==> src/rtl/burst_stim_gen.sv <==
// Burst stimulus generator: NCH counting lanes emitted in bursts of BURST_LEN accepted
// beats separated by IDLE_LEN idle cycles, for a fixed number of bursts or forever.
module burst_stim_gen #(
    parameter int DW        = 4,
    parameter int NCH       = 2,
    parameter int BURST_LEN = 10,
    parameter int IDLE_LEN  = 10,
    parameter int REP_W     = 8
) (
    input  logic                clk,
    input  logic                rst,
    input  logic                start,
    input  logic                stop,
    input  logic [REP_W-1:0]    cfg_rep,
    input  logic [DW-1:0]       cfg_step,
    output logic                o_valid,
    output logic [NCH*DW-1:0]   o_data,
    input  logic                i_ready,
    output logic                busy,
    output logic                done
);

    localparam int BW = (BURST_LEN > 1) ? $clog2(BURST_LEN) : 1;
    localparam int GW = (IDLE_LEN > 1) ? $clog2(IDLE_LEN) : 1;
    localparam logic [BW-1:0] BEAT_LAST = BW'(BURST_LEN - 1);
    localparam logic [GW-1:0] GAP_LAST  = GW'((IDLE_LEN > 0) ? IDLE_LEN - 1 : 0);

    typedef enum logic [1:0] {
        S_IDLE,
        S_BURST,
        S_GAP
    } state_t;

    state_t              state_q, state_d;
    logic [BW-1:0]       beat_q, beat_d;
    logic [GW-1:0]       gap_q, gap_d;
    logic [REP_W-1:0]    rep_q, rep_d;
    logic                inf_q, inf_d;
    logic [DW-1:0]       step_q, step_d;
    logic [NCH*DW-1:0]   data_q, data_d;
    logic                valid_q, valid_d;
    logic                busy_q, busy_d;
    logic                done_q, done_d;
    logic                accept;
    logic                more;

    // Lane k starts at k (mod 2^DW).
    function automatic logic [NCH*DW-1:0] lanes_init();
        logic [NCH*DW-1:0] r;
        r = '0;
        for (int k = 0; k < NCH; k++) begin
            r[k*DW +: DW] = DW'(k);
        end
        return r;
    endfunction

    // Per-lane wrapping add; no saturation.
    function automatic logic [NCH*DW-1:0] lanes_step(input logic [NCH*DW-1:0] d,
                                                     input logic [DW-1:0]     s);
        logic [NCH*DW-1:0] r;
        r = '0;
        for (int k = 0; k < NCH; k++) begin
            r[k*DW +: DW] = d[k*DW +: DW] + s;
        end
        return r;
    endfunction

    assign accept = valid_q & i_ready;
    // Bursts still to run after the one currently completing.
    assign more   = inf_q | (rep_q > REP_W'(1));

    always_comb begin
        state_d = state_q;
        beat_d  = beat_q;
        gap_d   = gap_q;
        rep_d   = rep_q;
        inf_d   = inf_q;
        step_d  = step_q;
        data_d  = data_q;
        done_d  = 1'b0;

        case (state_q)
            S_IDLE: begin
                if (start && !stop) begin
                    rep_d   = cfg_rep;
                    inf_d   = (cfg_rep == '0);
                    step_d  = cfg_step;
                    data_d  = lanes_init();
                    beat_d  = '0;
                    state_d = S_BURST;
                end
            end
            S_BURST: begin
                if (accept) begin
                    data_d = lanes_step(data_q, step_q);
                    if (beat_q == BEAT_LAST) begin
                        beat_d = '0;
                        if (!inf_q) begin
                            rep_d = rep_q - REP_W'(1);
                        end
                        if (IDLE_LEN > 0) begin
                            gap_d   = '0;
                            state_d = S_GAP;
                        end else if (!more) begin
                            state_d = S_IDLE;
                            done_d  = 1'b1;
                        end
                    end else begin
                        beat_d = beat_q + BW'(1);
                    end
                end
            end
            S_GAP: begin
                if (gap_q == GAP_LAST) begin
                    if (inf_q || (rep_q != '0)) begin
                        beat_d  = '0;
                        state_d = S_BURST;
                    end else begin
                        state_d = S_IDLE;
                        done_d  = 1'b1;
                    end
                end else begin
                    gap_d = gap_q + GW'(1);
                end
            end
            default: state_d = S_IDLE;
        endcase

        // Abort keeps any beat accepted this cycle but suppresses completion.
        if (stop) begin
            state_d = S_IDLE;
            done_d  = 1'b0;
        end
    end

    assign valid_d = (state_d == S_BURST);
    assign busy_d  = (state_d != S_IDLE);

    always_ff @(posedge clk or negedge rst) begin
        if (!rst) begin
            state_q <= S_IDLE;
            beat_q  <= '0;
            gap_q   <= '0;
            rep_q   <= '0;
            inf_q   <= 1'b0;
            step_q  <= '0;
            data_q  <= '0;
            valid_q <= 1'b0;
            busy_q  <= 1'b0;
            done_q  <= 1'b0;
        end else begin
            state_q <= state_d;
            beat_q  <= beat_d;
            gap_q   <= gap_d;
            rep_q   <= rep_d;
            inf_q   <= inf_d;
            step_q  <= step_d;
            data_q  <= data_d;
            valid_q <= valid_d;
            busy_q  <= busy_d;
            done_q  <= done_d;
        end
    end

    assign o_valid = valid_q;
    assign o_data  = data_q;
    assign busy    = busy_q;
    assign done    = done_q;

endmodule
==> config.mk <==
export PLATFORM = asap7
export DESIGN_NAME = burst_stim_gen
export DESIGN_NICKNAME = d
export VERILOG_FILES = /design/src/rtl/burst_stim_gen.sv
export SDC_FILE = /design/constraint.sdc
export NUM_CORES = 1
export LEC_CHECK = 0
export ABC_AREA = 0
export BUFFER_PORTS_ARGS = -buffer_cell BUFx2_ASAP7_75t_R
export CAP_MARGIN = 20
export CORE_MARGIN = 1.5
export CORE_UTILIZATION = 47
export CORNER = TC
export DETAILED_ROUTE_END_ITERATION = 10
export MAX_ROUTING_LAYER = M5
export PLACE_DENSITY = 0.71
export RECOVER_POWER = 25
export SETUP_SLACK_MARGIN = 15.0
export SYNTH_ARGS = -nofsm -noshare
export SYNTH_HDL_FRONTEND = slang
export SYNTH_SLANG_ARGS = --single-unit
==> constraint.sdc <==
# times in ps, capacitances in fF
create_clock -name clk -period 260 [get_ports clk]
set_input_delay 0 -clock clk [delete_from_list [all_inputs] [get_ports clk]]
set_output_delay 0 -clock clk [all_outputs]
set_load 5 [all_outputs]
-- Word-level counts from Yosys, hierarchy flattened
Cells that the tools add are included.
- word-level logic and storage cells: 72
- flip-flop bits (word level): 34
- bits of input ports: 17
- equality and inequality tests: 12
- multiplexer cells: 29
- $add $sub $neg: 5
- reduce and logical (&&, ||, !) cells: 15
- bitwise operators: 1
- operators with widths (cell ; count):
    two-way mux 8 bit ; 6
    two-way mux 4 bit ; 8
    case mux 8 bit (2 select lines) ; 2
    != test 2 bit (second input constant) ; 7
    case mux 4 bit (3 select lines) ; 1
    two-way mux 2 bit ; 5
    AND reduction 5 bit ; 2
    adder 4 x 1 -> 4 bit (second input constant) ; 2
    adder 4 bit ; 2
    equality test 4 bit (second input constant) ; 2
    zero test 8 bit ; 1
    case mux 4 bit (2 select lines) ; 1
    nonzero test 8 bit ; 1
    subtractor 8 x 1 -> 8 bit (second input constant) ; 1
    case mux 2 bit (3 select lines) ; 1
    nonzero test 2 bit ; 3
    two-way mux 1 bit ; 5
    equality test 2 x 1 -> 1 bit (second input constant) ; 2
    AND reduction 4 bit ; 1
    AND reduction 3 bit ; 1
    nonzero test 3 bit ; 1
    equality test 2 bit (second input constant) ; 1
    zero test 2 bit ; 1
    AND reduction 2 bit ; 1
    4 further kinds ; 4

-- Longest topological paths before layout
Gate-level depths: netlist (run 1).
- depth in word-level cells: 7
- gate-level depth with buffers: 8
- mapped depth without buffers: 8

-- Worst setup path before layout (run 1)
OpenSTA, ideal clock, no wires.
- kind: reg2reg
- start point: register valid_q, in the netlist o_valid
- end point: register rep_q[0]
- cell stages (with the launch flop): 6
- clock period less this slack: 265.9 ps
- arrival time: 244.8 ps
- slack: -5.9 ps
- required time: 238.9 ps
- setup time: 21.1 ps
- cells stage by stage: DFFASRHQNx1 > INVx1 > AND2x4 > OAI21x1 > NAND2x1 > OA211x2
- longest elaborated chain between the ends: 3
- RTL lines (what ; line ; RTL):
    from (decl) ; 41 ; logic valid_q, valid_d;
    from (signal assigned) ; 159 ; valid_q <= valid_d;
    AND 1 bit ; 68 ; assign accept = valid_q & i_ready;
    != test 2 bit (no line) ; n/a ;
    AND reduction 5 bit (no line) ; n/a ;
    to (signal assigned) ; 155 ; rep_q <= rep_d;
    to (decl) ; 37 ; logic [REP_W-1:0] rep_q, rep_d;
No other way between the ends.
A chain may end at the register's enable or synchronous reset.

-- Worst setup path in the final report (run 1)
- start point: register step_q[0]
- end point: register data_q[7], in the netlist o_data[7]
- longest elaborated chain between the ends: 3
- RTL lines (what ; line ; RTL):
    from (decl) ; 39 ; logic [DW-1:0] step_q, step_d;
    from (signal assigned) ; 157 ; step_q <= step_d;
    adder 4 bit ; 63 ; r[k*DW +: DW] = d[k*DW +: DW] + s;
    two-way mux 8 bit ; 94 ; if (accept) begin
    case mux 8 bit (2 select lines) ; 82 ; case (state_q)
    to (signal assigned) ; 158 ; data_q <= data_d;
    to (decl) ; 40 ; logic [NCH*DW-1:0] data_q, data_d;
No other way between the ends. The select of a mux whose other input is x is not followed.

==> parameters.txt, run 1 <==
Parameter                              Value

Outcome
  Outcome    finished, violations left
  Violations in the final reports    negative setup slack

Global routing
  M4 global-route usage    0.01984
  Top Usage Layer GRT    M2
  Overall Global Routing Usage    0.09470
  Global-route wire length before repair    1080 µm
  M2 global-route usage    0.1601
  M3 capacity usage during global routing    0.1506
  Gr ovfl total    0
  Via count of the first global-routing pass    around 2,400
  Pin count of the biggest net entering global routing    34

Detailed routing
  Residual DRC count    0
  Initial drt markers    64
  Routed wire length    approximately 670 µm
  Post-detailed-route wirelength per cell    1.684 µm
  DRT Pass-1 Iters    4
  Via count normalized by instance count    approximately 6.3
  Number of nets still failing antenna checks after routing    0
  Count of vias placed by the detailed router    ~2,500

Power
  Worst IR drop on VDD    3.359 mV
  Cell Pwr Density    15,130 nW/µm²
  Pleak    roughly 0.031 µW

Floorplanning
  Die boundary width    10.79 µm
  Top-level port count    28
  Initial Utilization    0.4880
  Core area    58.38 µm²
  Row count    28
  Area of the die    ~120 µm²
  Die Y    approximately 11 µm

Critical path
  Critical path required time    302 ps
  Setup CP Type    flip-flop to flip-flop
  Worst Reg2Reg Path Length in Cells    7
  Slack of the worst reg-to-reg path    -7 ps
  Capture instance of the worst register-to-register path    o_data[7]
  CP Capture Type    flip-flop
  Crit path arrival time    308 ps
  FF-to-FF Start    step_q[0]
  Kind of launch point of the worst setup path    flip-flop
  Critical Path Fanout Max    3

Clocking
  Buffer depth of the longest clock path    2
  Worst-skew pair later-pin latency    54 ps
  Clock input transition at the sequential cells of the worst setup and hold paths    about 38 ps
  Root buf cell    BUFx2_ASAP7_75t_R
  Htree depth    2
  CTS tree    built
  Number of buffers created by CTS    5
  CTS Sinks    33

STA
  Total count of max-transition violations in the final report    0
  Final TNS setup    -12.16 ps
  Final worst-path setup slack    -6.712 ps
  Final setup skew    roughly 6.4 ps
  Slew HR    0.5489
  Period minus WS final    266.7 ps
  RSZ-0062 raised after global routing    yes
  Share of the clock period used by the worst path    1.026
  Final hold violation count    0
  Final setup violating endpoints    2
  Actual transition at the worst max-transition pin    about 140 ps
  Achievable frequency    3.749 GHz

Synthesis
  Combined area of all synthesized cells    28.49 µm²
  Share of the yosys chip area belonging to registers    0.4391
  Fraction of synthesis flops using an asynchronous set or reset pin    1.000
  Count of yosys warnings during synthesis    1
  Avg Cell Area, Syn    around 0.14 µm²
  Count of state elements after synthesis    33
  Distinct cell type count of the synthesized netlist    31
  Ys flop type    DFFASRHQNx1_ASAP7_75t_R
  Instance count of the mapped netlist    200

Placement
  Pre-CTS setup slack    -7.901 ps
  Placed wire-length estimate    465.5 µm
  Final RePlAce weighted congestion    between 0.6 and 0.7
  # port buffers    27

Cells and area
  Antenna diode instance count    0
  Area growth from synthesis to layout    43.76%
  Share of cells above drive strength 1    0.4513
  Final nets    359

Worst hold path
  Hold Path Sink    o_valid
  Cell count of the worst hold path    5
  Path category of the worst min-delay check    primary input to flip-flop
  Hold path startpoint    stop

Job
  Max-cap viol count    0
## cell usage after synthesis (2+ instances only)
library cell | n | share of area
AND4x1_ASAP7_75t_R | 5 | 0.018
INVx1_ASAP7_75t_R | 26 | 0.040
BUFx2_ASAP7_75t_R | 6 | 0.015
AND5x1_ASAP7_75t_R | 2 | 0.0082
OR4x1_ASAP7_75t_R | 5 | 0.018
FAx1_ASAP7_75t_R | 4 | 0.029
INVx2_ASAP7_75t_R | 2 | 0.0041
NOR2x1_ASAP7_75t_R | 5 | 0.015
AND3x1_ASAP7_75t_R | 14 | 0.043
AOI21x1_ASAP7_75t_R | 6 | 0.025
OAI21x1_ASAP7_75t_R | 7 | 0.029
OA21x2_ASAP7_75t_R | 4 | 0.014
AO22x1_ASAP7_75t_R | 3 | 0.014
AND2x2_ASAP7_75t_R | 10 | 0.031
OR3x1_ASAP7_75t_R | 11 | 0.034
OR5x1_ASAP7_75t_R | 2 | 0.0082
OAI22x1_ASAP7_75t_R | 8 | 0.041
NAND2x1_ASAP7_75t_R | 9 | 0.028
AOI22x1_ASAP7_75t_R | 2 | 0.010
OR2x2_ASAP7_75t_R | 3 | 0.0092
XNOR2x2_ASAP7_75t_R | 2 | 0.011
AO32x1_ASAP7_75t_R | 2 | 0.0082
AO21x1_ASAP7_75t_R | 15 | 0.046
DFFASRHQNx1_ASAP7_75t_R | 33 | 0.44
OA211x2_ASAP7_75t_R | 8 | 0.033
## cells by family after synthesis
logic type	Yosys count	synth area share
adders and majority gates	4	0.02866
DFF	33	0.4391
other	1	0.001535
and+or+nand+nor	68	0.2211
AOI/OAI and AO/OA	57	0.2334
xor gates and xnor gates	3	0.01689
buffers and inverters	34	0.05937
## layer usage
layer	wire (µm)	part of all wire	up-vias
M7	0	0	-
M5	26	0.039	0
M3	343	0.52	142
M6	0	0	0
M4	59	0.089	26
M1	-	-	947
M2	236	0.35	1361
## worst max-delay path, stage by stage (launching register included)
cell and delay (ps):
DFFASRHQNx1_ASAP7_75t_R 72, OR2x2_ASAP7_75t_R 31, FAx1_ASAP7_75t_R 33, FAx1_ASAP7_75t_R 28, XNOR2x2_ASAP7_75t_R 36, NOR2x1_ASAP7_75t_R 11, OR3x1_ASAP7_75t_R 31, NAND2x1_ASAP7_75t_R 12
## final cells by class
cell class	count	area, µm²
fillers	315	17.42
multi-input cells	134	15.18
repair buffers	103	8.281
clock buffers	5	0.3645
clock inverters	3	0.2624
tie cells	33	1.443
inverters	28	1.283
well taps	56	1.633
flip-flops and latches	33	12.51
## sequential cells by signal (all words and copies together), names as in the netlist
name / count
o_data: 8
busy: 1
done: 1
state_q: 1
o_valid: 1
step_q: 4
gap_q: 4
inf_q: 1
beat_q: 4
rep_q: 8
## repair_timing
item / in CTS / in global routing
setup endpoints to repair: 11 / 18
hold endpoints to repair: 54 / 0
hold buffers: 39 / 0
resized for setup: 3 / 3
pin swaps: 12 / 4
cloned: 1 / 1
setup buffers: 6 / 4
## worst max path at each step
stage	from	depth (start not counted)	slack, ps	to
floorplan	step_q[0]	8	-4	o_data[3]
global placement	step_q[1]	6	-0.5	o_data[7]
detailed placement	step_q[0]	7	-8	o_data[7]
CTS	step_q[0]	7	-6	o_data[7]
global route	step_q[0]	7	-18	o_data[7]
finish	step_q[0]	7	-7	o_data[7]
## per-stage QoR
stage	cells	cell area, µm²	hold slack [ps]	utilization	power, µW
3_5_place_dp	336	36.01	21.57	0.6169	510.9
4_1_cts	390	40.27	2.516	0.6898	613.7
5_1_grt	395	40.96	3.308	0.7015	641.0
2_1_floorplan	232	30.44	-21.16	-	422.3
6_report	395	40.96	4.190	0.7015	619.7
3_3_place_gp	336	36.01	21.29	0.6169	508.4
## cells in the final DEF, fill, tap and decap left out, types with 4 or more instances in the layout
cell type / count
BUFx2_ASAP7_75t_R: 71
DFFASRHQNx1_ASAP7_75t_R: 33
TIEHIx1_ASAP7_75t_R: 33
BUFx3_ASAP7_75t_R: 33
INVx1_ASAP7_75t_R: 24
AO21x1_ASAP7_75t_R: 14
AND3x1_ASAP7_75t_R: 13
OR3x1_ASAP7_75t_R: 11
OA211x2_ASAP7_75t_R: 8
OAI21x1_ASAP7_75t_R: 8
AND2x2_ASAP7_75t_R: 8
OAI22x1_ASAP7_75t_R: 8
NAND2x1_ASAP7_75t_R: 7
AOI21x1_ASAP7_75t_R: 6
OR4x1_ASAP7_75t_R: 5
AND4x1_ASAP7_75t_R: 5
NOR2x1_ASAP7_75t_R: 5
OA21x2_ASAP7_75t_R: 5
INVx2_ASAP7_75t_R: 4
FAx1_ASAP7_75t_R: 4
BUFx6f_ASAP7_75t_R: 4
## power by group
group	internal (µW)	total [µW]	leakage [µW]	switching, µW
sequential	185	223	0.00531	37.7
clock	25.6	83.6	0.000648	58.0
combinational	152	313	0.0253	161
Note: power is estimated with default switching activity, not from simulation.
==> inputs of run 2 (changes only) <==
--- a/config.mk
+++ b/config.mk
@@ -16,6 +16,8 @@
 export PLACE_DENSITY = 0.71
 export RECOVER_POWER = 25
 export SETUP_SLACK_MARGIN = 15.0
+export SKIP_CTS_REPAIR_TIMING = 1
+export SLEW_MARGIN = 10
 export SYNTH_ARGS = -nofsm -noshare
 export SYNTH_HDL_FRONTEND = slang
 export SYNTH_SLANG_ARGS = --single-unit
==> run 2 against run 1 <==
Effect of this change:
- the run still ends with negative setup slack unresolved
- clock skew about the same
- die area unchanged
- final area increased by 1.0%
- worst setup slack improved by 1.7 ps
- worst hold slack improved by 0.61 ps
- power increased by 0.48%
- critical path depth increased by 1
- register-to-register slack improved by 2 ps
- sequential share of layout area decreased by 0.30 points
- cell count increased by 1.5%
- non-clock buffer count increased by 6
- critical endpoint is now o_data[3]
==> parameters.txt, run 2 (synthesis gave the netlist of run 1 again) <==
Parameter                              Value

STA
  Final hold violation count    0
  RSZ-0062 raised after global routing    yes
  Final setup violating endpoints    2
  Achievable frequency    approximately 3.8 GHz
  Total count of max-transition violations in the final report    0
  Period minus WS final    about 270 ps
  Slew HR    0.5481
  Actual transition at the worst max-transition pin    about 140 ps
  Final TNS setup    -9.978 ps
  Final worst-path setup slack    -5.029 ps
  Share of the clock period used by the worst path    1.019
  Final setup skew    6.396 ps

Floorplanning
  Core area    58.38 µm²
  Initial Utilization    0.4880
  Die Y    between 10 and 15 µm
  Row count    28
  Area of the die    116.3 µm²
  Top-level port count    28
  Die boundary width    between 10 and 15 µm

Outcome
  Violations in the final reports    negative setup slack
  Outcome    finished, violations left

Critical path
  Most prevalent standard cell on the critical path    FAx1_ASAP7_75t_R
  Buffers and inverters on the worst path    1
  Crit path arrival time    about 300 ps
  Setup CP Type    flip-flop to flip-flop
  Critical path required time    between 200 and 300 ps
  CP Capture Type    flip-flop
  Family with the most delay on the worst path    simple AND/OR/NAND/NOR gates
  Critical Path Fanout Max    3
  Slowest-stage cell, CP    DFFASRHQNx1_ASAP7_75t_R
  Largest incremental delay on the critical path    71 ps
  Cell chain of the critical path    OR2x2 > FAx1 > INVx1 > FAx1 > XOR2x2 > NOR2x1 > OR3x1 > NAND2x1
  Kind of launch point of the worst setup path    flip-flop

Power
  Pleak    about 0.032 µW
  Cell Pwr Density    15,050 nW/µm²
  Worst IR drop on VDD    3.388 mV
  Overall power    622.7 µW

Detailed routing
  Via count normalized by instance count    between 6 and 7
  Count of vias placed by the detailed router    2,538
  Routed wire length    671 µm
  Number of nets still failing antenna checks after routing    0
  Initial drt markers    just over 90
  Residual DRC count    0
  Post-detailed-route wirelength per cell    1.673 µm
  DRT Pass-1 Iters    4

Clocking
  Worst-skew pair later-pin latency    54 ps
  CTS Sinks    33
  Root buf cell    BUFx2_ASAP7_75t_R
  CTS tree    built
  Clock input transition at the sequential cells of the worst setup and hold paths    37 ps
  Buffer depth of the longest clock path    2
  Number of buffers created by CTS    5
  Htree depth    2

Placement
  # port buffers    27
  Final RePlAce weighted congestion    0.6001
  Instance count after placement with tap cells included    336
  Placed wire-length estimate    between 400 and 500 µm

Cells and area
  Most common library cell in the layout ignoring fill and taps    BUFx2_ASAP7_75t_R
  Area growth from synthesis to layout    45.19%
  Antenna diode instance count    0
  Final nets    365
  Fillers    326
  Commonest cells after routing, fill and taps aside    BUFx2_ASAP7_75t_R, BUFx3_ASAP7_75t_R, DFFASRHQNx1_ASAP7_75t_R, TIEHIx1_ASAP7_75t_R, INVx1_ASAP7_75t_R
  Final design utilization    0.7085
  Share of cells above drive strength 1    0.4580
  Finished Layout Cells    401

Job
  Max-cap viol count    0

Global routing
  Global-route wire length before repair    967 µm
  M2 global-route usage    0.1542
  Via count of the first global-routing pass    between 2,000 and 2,500
  Top Usage Layer GRT    M2
  Pin count of the biggest net entering global routing    34
  Gr ovfl total    0
  Overall Global Routing Usage    0.08502
  M3 capacity usage during global routing    0.1269
  M4 global-route usage    0.01878

Worst hold path
  Path category of the worst min-delay check    primary input to flip-flop
-- run 2: changes by cell type in the layout (fill, tap and decap cells not counted) --
cell and change:
AND2x4_ASAP7_75t_R -1, AND3x1_ASAP7_75t_R +1, AND3x4_ASAP7_75t_R -1, AND2x2_ASAP7_75t_R +1, BUFx6f_ASAP7_75t_R +1, BUFx3_ASAP7_75t_R +5
-- run 2: report_power, final --
part / internal, µW / switching (µW)
Combinational: 154 / 162
Clock: 25.6 / 58.4
Sequential: 185 / 37.9
-- run 2: path summary, 6_finish.rpt --
kind	start	end	slack, ps	cells past startpoint
setup reg to reg	step_q[0]	o_data[3]	-5	8
max in group asynchronous	rst	busy	212	4
hold / removal	stop	o_valid	5	5
min in group asynchronous	rst	o_data[7]	14	4
setup / recovery	step_q[0]	o_data[3]	-5	8
hold reg to reg	o_data[6]	o_data[6]	54	1
-- run 2: through the flow --
stage                     instance area [µm²]  hold slack [ps]  setup WS (ps)
after floorplan                         30.44           -21.16         -4.115
after global placement                  36.01            21.29        -0.4688
after detailed placement                36.01            21.57         -7.901
after CTS                               36.64           -44.02         -8.413
after global routing                    41.36            4.810         -17.76
final                                   41.36            4.804         -5.029
-- run 2: area by class of cell --
type                            count  area [µm²]  area share
Inverter                           28       1.283     0.03102
Clock buffer                        5      0.3645    0.008812
Tap cell                           56       1.633     0.03948
Timing Repair Buffer              109       8.865      0.2143
Tie cell                           33       1.443     0.03490
Multi-Input combinational cell    134       15.00      0.3627
Clock inverter                      3      0.2624    0.006345
Sequential cell                    33       12.51      0.3024
-- run 2: worst register-to-register path, delay by kind of cell (launching register included) --
family | cells | stage delay (ps)
xor+xnor | 1 | 30
fa+ha+maj | 2 | 45
buf+inv | 1 | 18
flops | 1 | 71
simple gates | 4 | 82
-- run 2: routing by layer --
| metal | routed length [µm] | vias up | share of wire |
|---|---|---|---|
| M1 | - | 959 | - |
| M2 | 239 | 1409 | 0.36 |
| M3 | 347 | 147 | 0.52 |
| M4 | 63 | 23 | 0.094 |
| M5 | 21 | 0 | 0.031 |
| M6 | 0 | 0 | 0 |
| M7 | 0 | - | 0 |
==> inputs of run 3 (changes only) <==
--- a/config.mk
+++ b/config.mk
@@ -5,7 +5,7 @@
 export SDC_FILE = /design/constraint.sdc
 export NUM_CORES = 1
 export LEC_CHECK = 0
-export ABC_AREA = 0
+export ABC_AREA = 1
 export BUFFER_PORTS_ARGS = -buffer_cell BUFx2_ASAP7_75t_R
 export CAP_MARGIN = 20
 export CORE_MARGIN = 1.5
==> constraint.sdc (replaced) <==
# times in ps, capacitances in fF
create_clock -name clk -period 260 [get_ports clk]
set_input_delay 0 -clock clk [delete_from_list [all_inputs] [get_ports clk]]
set_output_delay 0 -clock clk [all_outputs]
set_load 2 [all_outputs]
==> run 3 against run 2 <==
Effect of this change:
- the run ends with negative hold slack, negative setup slack unresolved
- sequential share of layout area decreased by 2.0 points
- clock power increased by 2.6%
- non-clock buffer count decreased by 5
- critical path depth unchanged
- via count decreased by 3.9%
- synthesized area increased by 12%
- worst hold slack got worse by 7.6 ps
- combinational power increased by 42%
- wire length decreased by 10%
- power increased by 24%
- cell count increased by 7.7%
- die area increased by 8.8%
==> parameters.txt, run 3 <==
Parameter                              Value

STA
  Final hold violation count    5
  Final setup skew    4.989 ps
  RSZ-0062 raised after global routing    yes
  Share of the clock period used by the worst path    1.037
  Actual transition at the worst max-transition pin    147.5 ps
  Achievable frequency    ~3.7 GHz
  Period minus WS final    269.6 ps
  Total count of max-transition violations in the final report    0
  Fin Hold WS    -2.815 ps
  Final worst-path setup slack    -9.594 ps
  Final setup violating endpoints    2
  Slew HR    0.5389

Critical path
  FF-to-FF Start    step_q[0]
  Slack of the worst reg-to-reg path    -10 ps
  Cell chain of the critical path    INVx2 > NAND2x2 > FAx1 > INVx1 > FAx1 > XOR2x2 > XOR2x2 > AO22x1
  Critical Path Fanout Max    2
  Setup CP Type    flip-flop to flip-flop
  Critical path required time    296 ps
  CP Capture Type    flip-flop
  Capture instance of the worst register-to-register path    o_data[3]
  Largest incremental delay on the critical path    70 ps
  Worst Reg2Reg Path Length in Cells    8
  Slowest-stage cell, CP    DFFASRHQNx1_ASAP7_75t_R
  Kind of launch point of the worst setup path    flip-flop
  Crit path arrival time    306 ps

Synthesis
  Instance count of the mapped netlist    232
  Count of yosys warnings during synthesis    1
  Distinct cell type count of the synthesized netlist    28
  Combined area of all synthesized cells    roughly 32 µm²
  Share of the synthesized area in the top cell type    0.3911
  Ys flop type    DFFASRHQNx1_ASAP7_75t_R
  Count of state elements after synthesis    33
  Leading cell types by count after synthesis    INVx1_ASAP7_75t_R, DFFASRHQNx1_ASAP7_75t_R, NAND2x1_ASAP7_75t_R, OAI21x1_ASAP7_75t_R, NOR2x1_ASAP7_75t_R
  Most common cell in the synthesized netlist    INVx1_ASAP7_75t_R
  Share of the yosys chip area belonging to registers    0.3911
  Fraction of synthesis flops using an asynchronous set or reset pin    1.000
  Top area cells in the synthesized netlist    DFFASRHQNx1_ASAP7_75t_R, OAI21x1_ASAP7_75t_R, NAND2x1_ASAP7_75t_R
  Avg Cell Area, Syn    0.1379 µm²
  Top cell type by total area after synthesis    DFFASRHQNx1_ASAP7_75t_R

Detailed routing
  Number of nets still failing antenna checks after routing    0
  Routed wire length    approximately 600 µm
  Residual DRC count    0
  Post-detailed-route wirelength per cell    approximately 1.4 µm
  Count of vias placed by the detailed router    2,438
  DRT Pass-1 Iters    2
  Via count normalized by instance count    5.644
  Initial drt markers    20

Clocking
  Clock input transition at the sequential cells of the worst setup and hold paths    33 ps
  Htree depth    2
  Root buf cell    BUFx2_ASAP7_75t_R
  CTS tree    built
  CTS Sinks    33
  Worst-skew pair later-pin latency    52 ps
  Buffer depth of the longest clock path    2
  Number of buffers created by CTS    5

Placement
  # port buffers    27
  Final RePlAce weighted congestion    0.5741
  Placed wire-length estimate    441.6 µm

Global routing
  Overall Global Routing Usage    0.07438
  Gr ovfl total    0
  Via count of the first global-routing pass    2,103
  Pin count of the biggest net entering global routing    34
  Global-route wire length before repair    921 µm

Cells and area
  Fillers    approximately 360
  Antenna diode instance count    0
  Area growth from synthesis to layout    38.65%
  Final design utilization    0.6671
  Commonest cells after routing, fill and taps aside    BUFx2_ASAP7_75t_R, BUFx3_ASAP7_75t_R, DFFASRHQNx1_ASAP7_75t_R, TIEHIx1_ASAP7_75t_R, INVx1_ASAP7_75t_R
  Share of cells above drive strength 1    0.3925
  Final nets    approximately 390
  Most common library cell in the layout ignoring fill and taps    BUFx2_ASAP7_75t_R

Power
  Pleak    0.03225 µW
  Worst IR drop on VDD    4.038 mV
  Overall power    772.5 µW
  Cell Pwr Density    17,420 nW/µm²

Outcome
  Violations in the final reports    negative hold slack, negative setup slack
  Outcome    finished, violations left

Worst hold path
  Path category of the worst min-delay check    primary input to asynchronous set/reset pin

Floorplanning
  Initial Utilization    0.4811
  Die boundary width    11.25 µm
  Die Y    11.25 µm
  Core area    66.48 µm²
  Area of the die    approximately 130 µm²
  Row count    30
  Top-level port count    28

Job
  Max-cap viol count    0
[run 3: cell types whose count changed after synthesis, sizes merged, moves of 9 or more]
| cell | change |
|---|---|
| NAND2 | +25 |
| NOR2 | +19 |
| OAI21 | +17 |
| AND3 | -12 |
| INV | +12 |
| NAND3 | +9 |
[run 3: how the worst max path moves through the flow]
stage | from | to | slack (ps)
global route | step_q[0] | o_data[3] | -20
finish | step_q[0] | o_data[3] | -10
CTS | step_q[0] | o_data[3] | -10
floorplan | o_valid | rep_q[2] | -16
global placement | step_q[0] | o_data[3] | -3
detailed placement | step_q[0] | o_data[3] | -8
[run 3: stage by stage]
stage               worst slack [ps]  hold slack, ps  std cells  setup TNS (ps)  instance area (µm²)
floorplan                     -16.06          -21.16        264          -71.52                33.65
global placement              -3.474           16.40        373          -3.474                39.32
detailed placement            -7.681           17.24        373          -7.681                39.32
CTS                           -9.636          -45.60        380          -9.767                39.95
global route                  -19.93           1.061        432          -31.59                44.35
finish                        -9.594          -2.815        432          -12.26                44.35
[run 3: kinds of logic after synthesis]
logic type / synth area share
AOI/OAI and AO/OA: 0.2138
xor gates and xnor gates: 0.04512
adders and majority gates: 0.02552
buffers and inverters: 0.06472
DFF: 0.3911
other: 0.001367
and+or+nand+nor: 0.2584
[run 3: area by class of cell]
type / instances / area (µm²) / area share
Multi-Input combinational cell: 155 / 17.67 / 0.3984
Sequential cell: 33 / 12.51 / 0.2821
Timing Repair Buffer: 104 / 8.398 / 0.1893
Inverter: 40 / 1.954 / 0.04405
Tap cell: 60 / 1.750 / 0.03945
Tie cell: 33 / 1.443 / 0.03254
Clock buffer: 6 / 0.5395 / 0.01216
Clock inverter: 1 / 0.08748 / 0.001972
[run 3: power breakdown]
part | internal (µW) | switching [µW] | leakage, µW
Sequential | 193 | 44.4 | 0.00522
Clock | 34.3 | 51.9 | 0.000682
Combinational | 218 | 230 | 0.0263
Total | 446 | 326 | 0.0323
[run 3: worst max-delay path, delay by kind of cell, from the launching register on]
family | cells | cell delay (ps)
flip-flops | 1 | 70
adder cells (fa/ha/maj) | 2 | 48
AND/OR/NAND/NOR | 1 | 12
buffers and inverters | 2 | 39
AO/OA/AOI/OAI | 1 | 21
XOR/XNOR | 2 | 64
[run 3: routing by layer]
layer / wire (µm) / share of wire / vias to the layer above / track usage
M7: 0 / 0 / - / -
M6: 0 / 0 / 0 / -
M4: 57 / 0.095 / 18 / 0.01895
M1: - / - / 982 / -
M5: 16 / 0.027 / 0 / 0.01793
M2: 224 / 0.37 / 1320 / 0.1301
M3: 303 / 0.50 / 118 / 0.1122
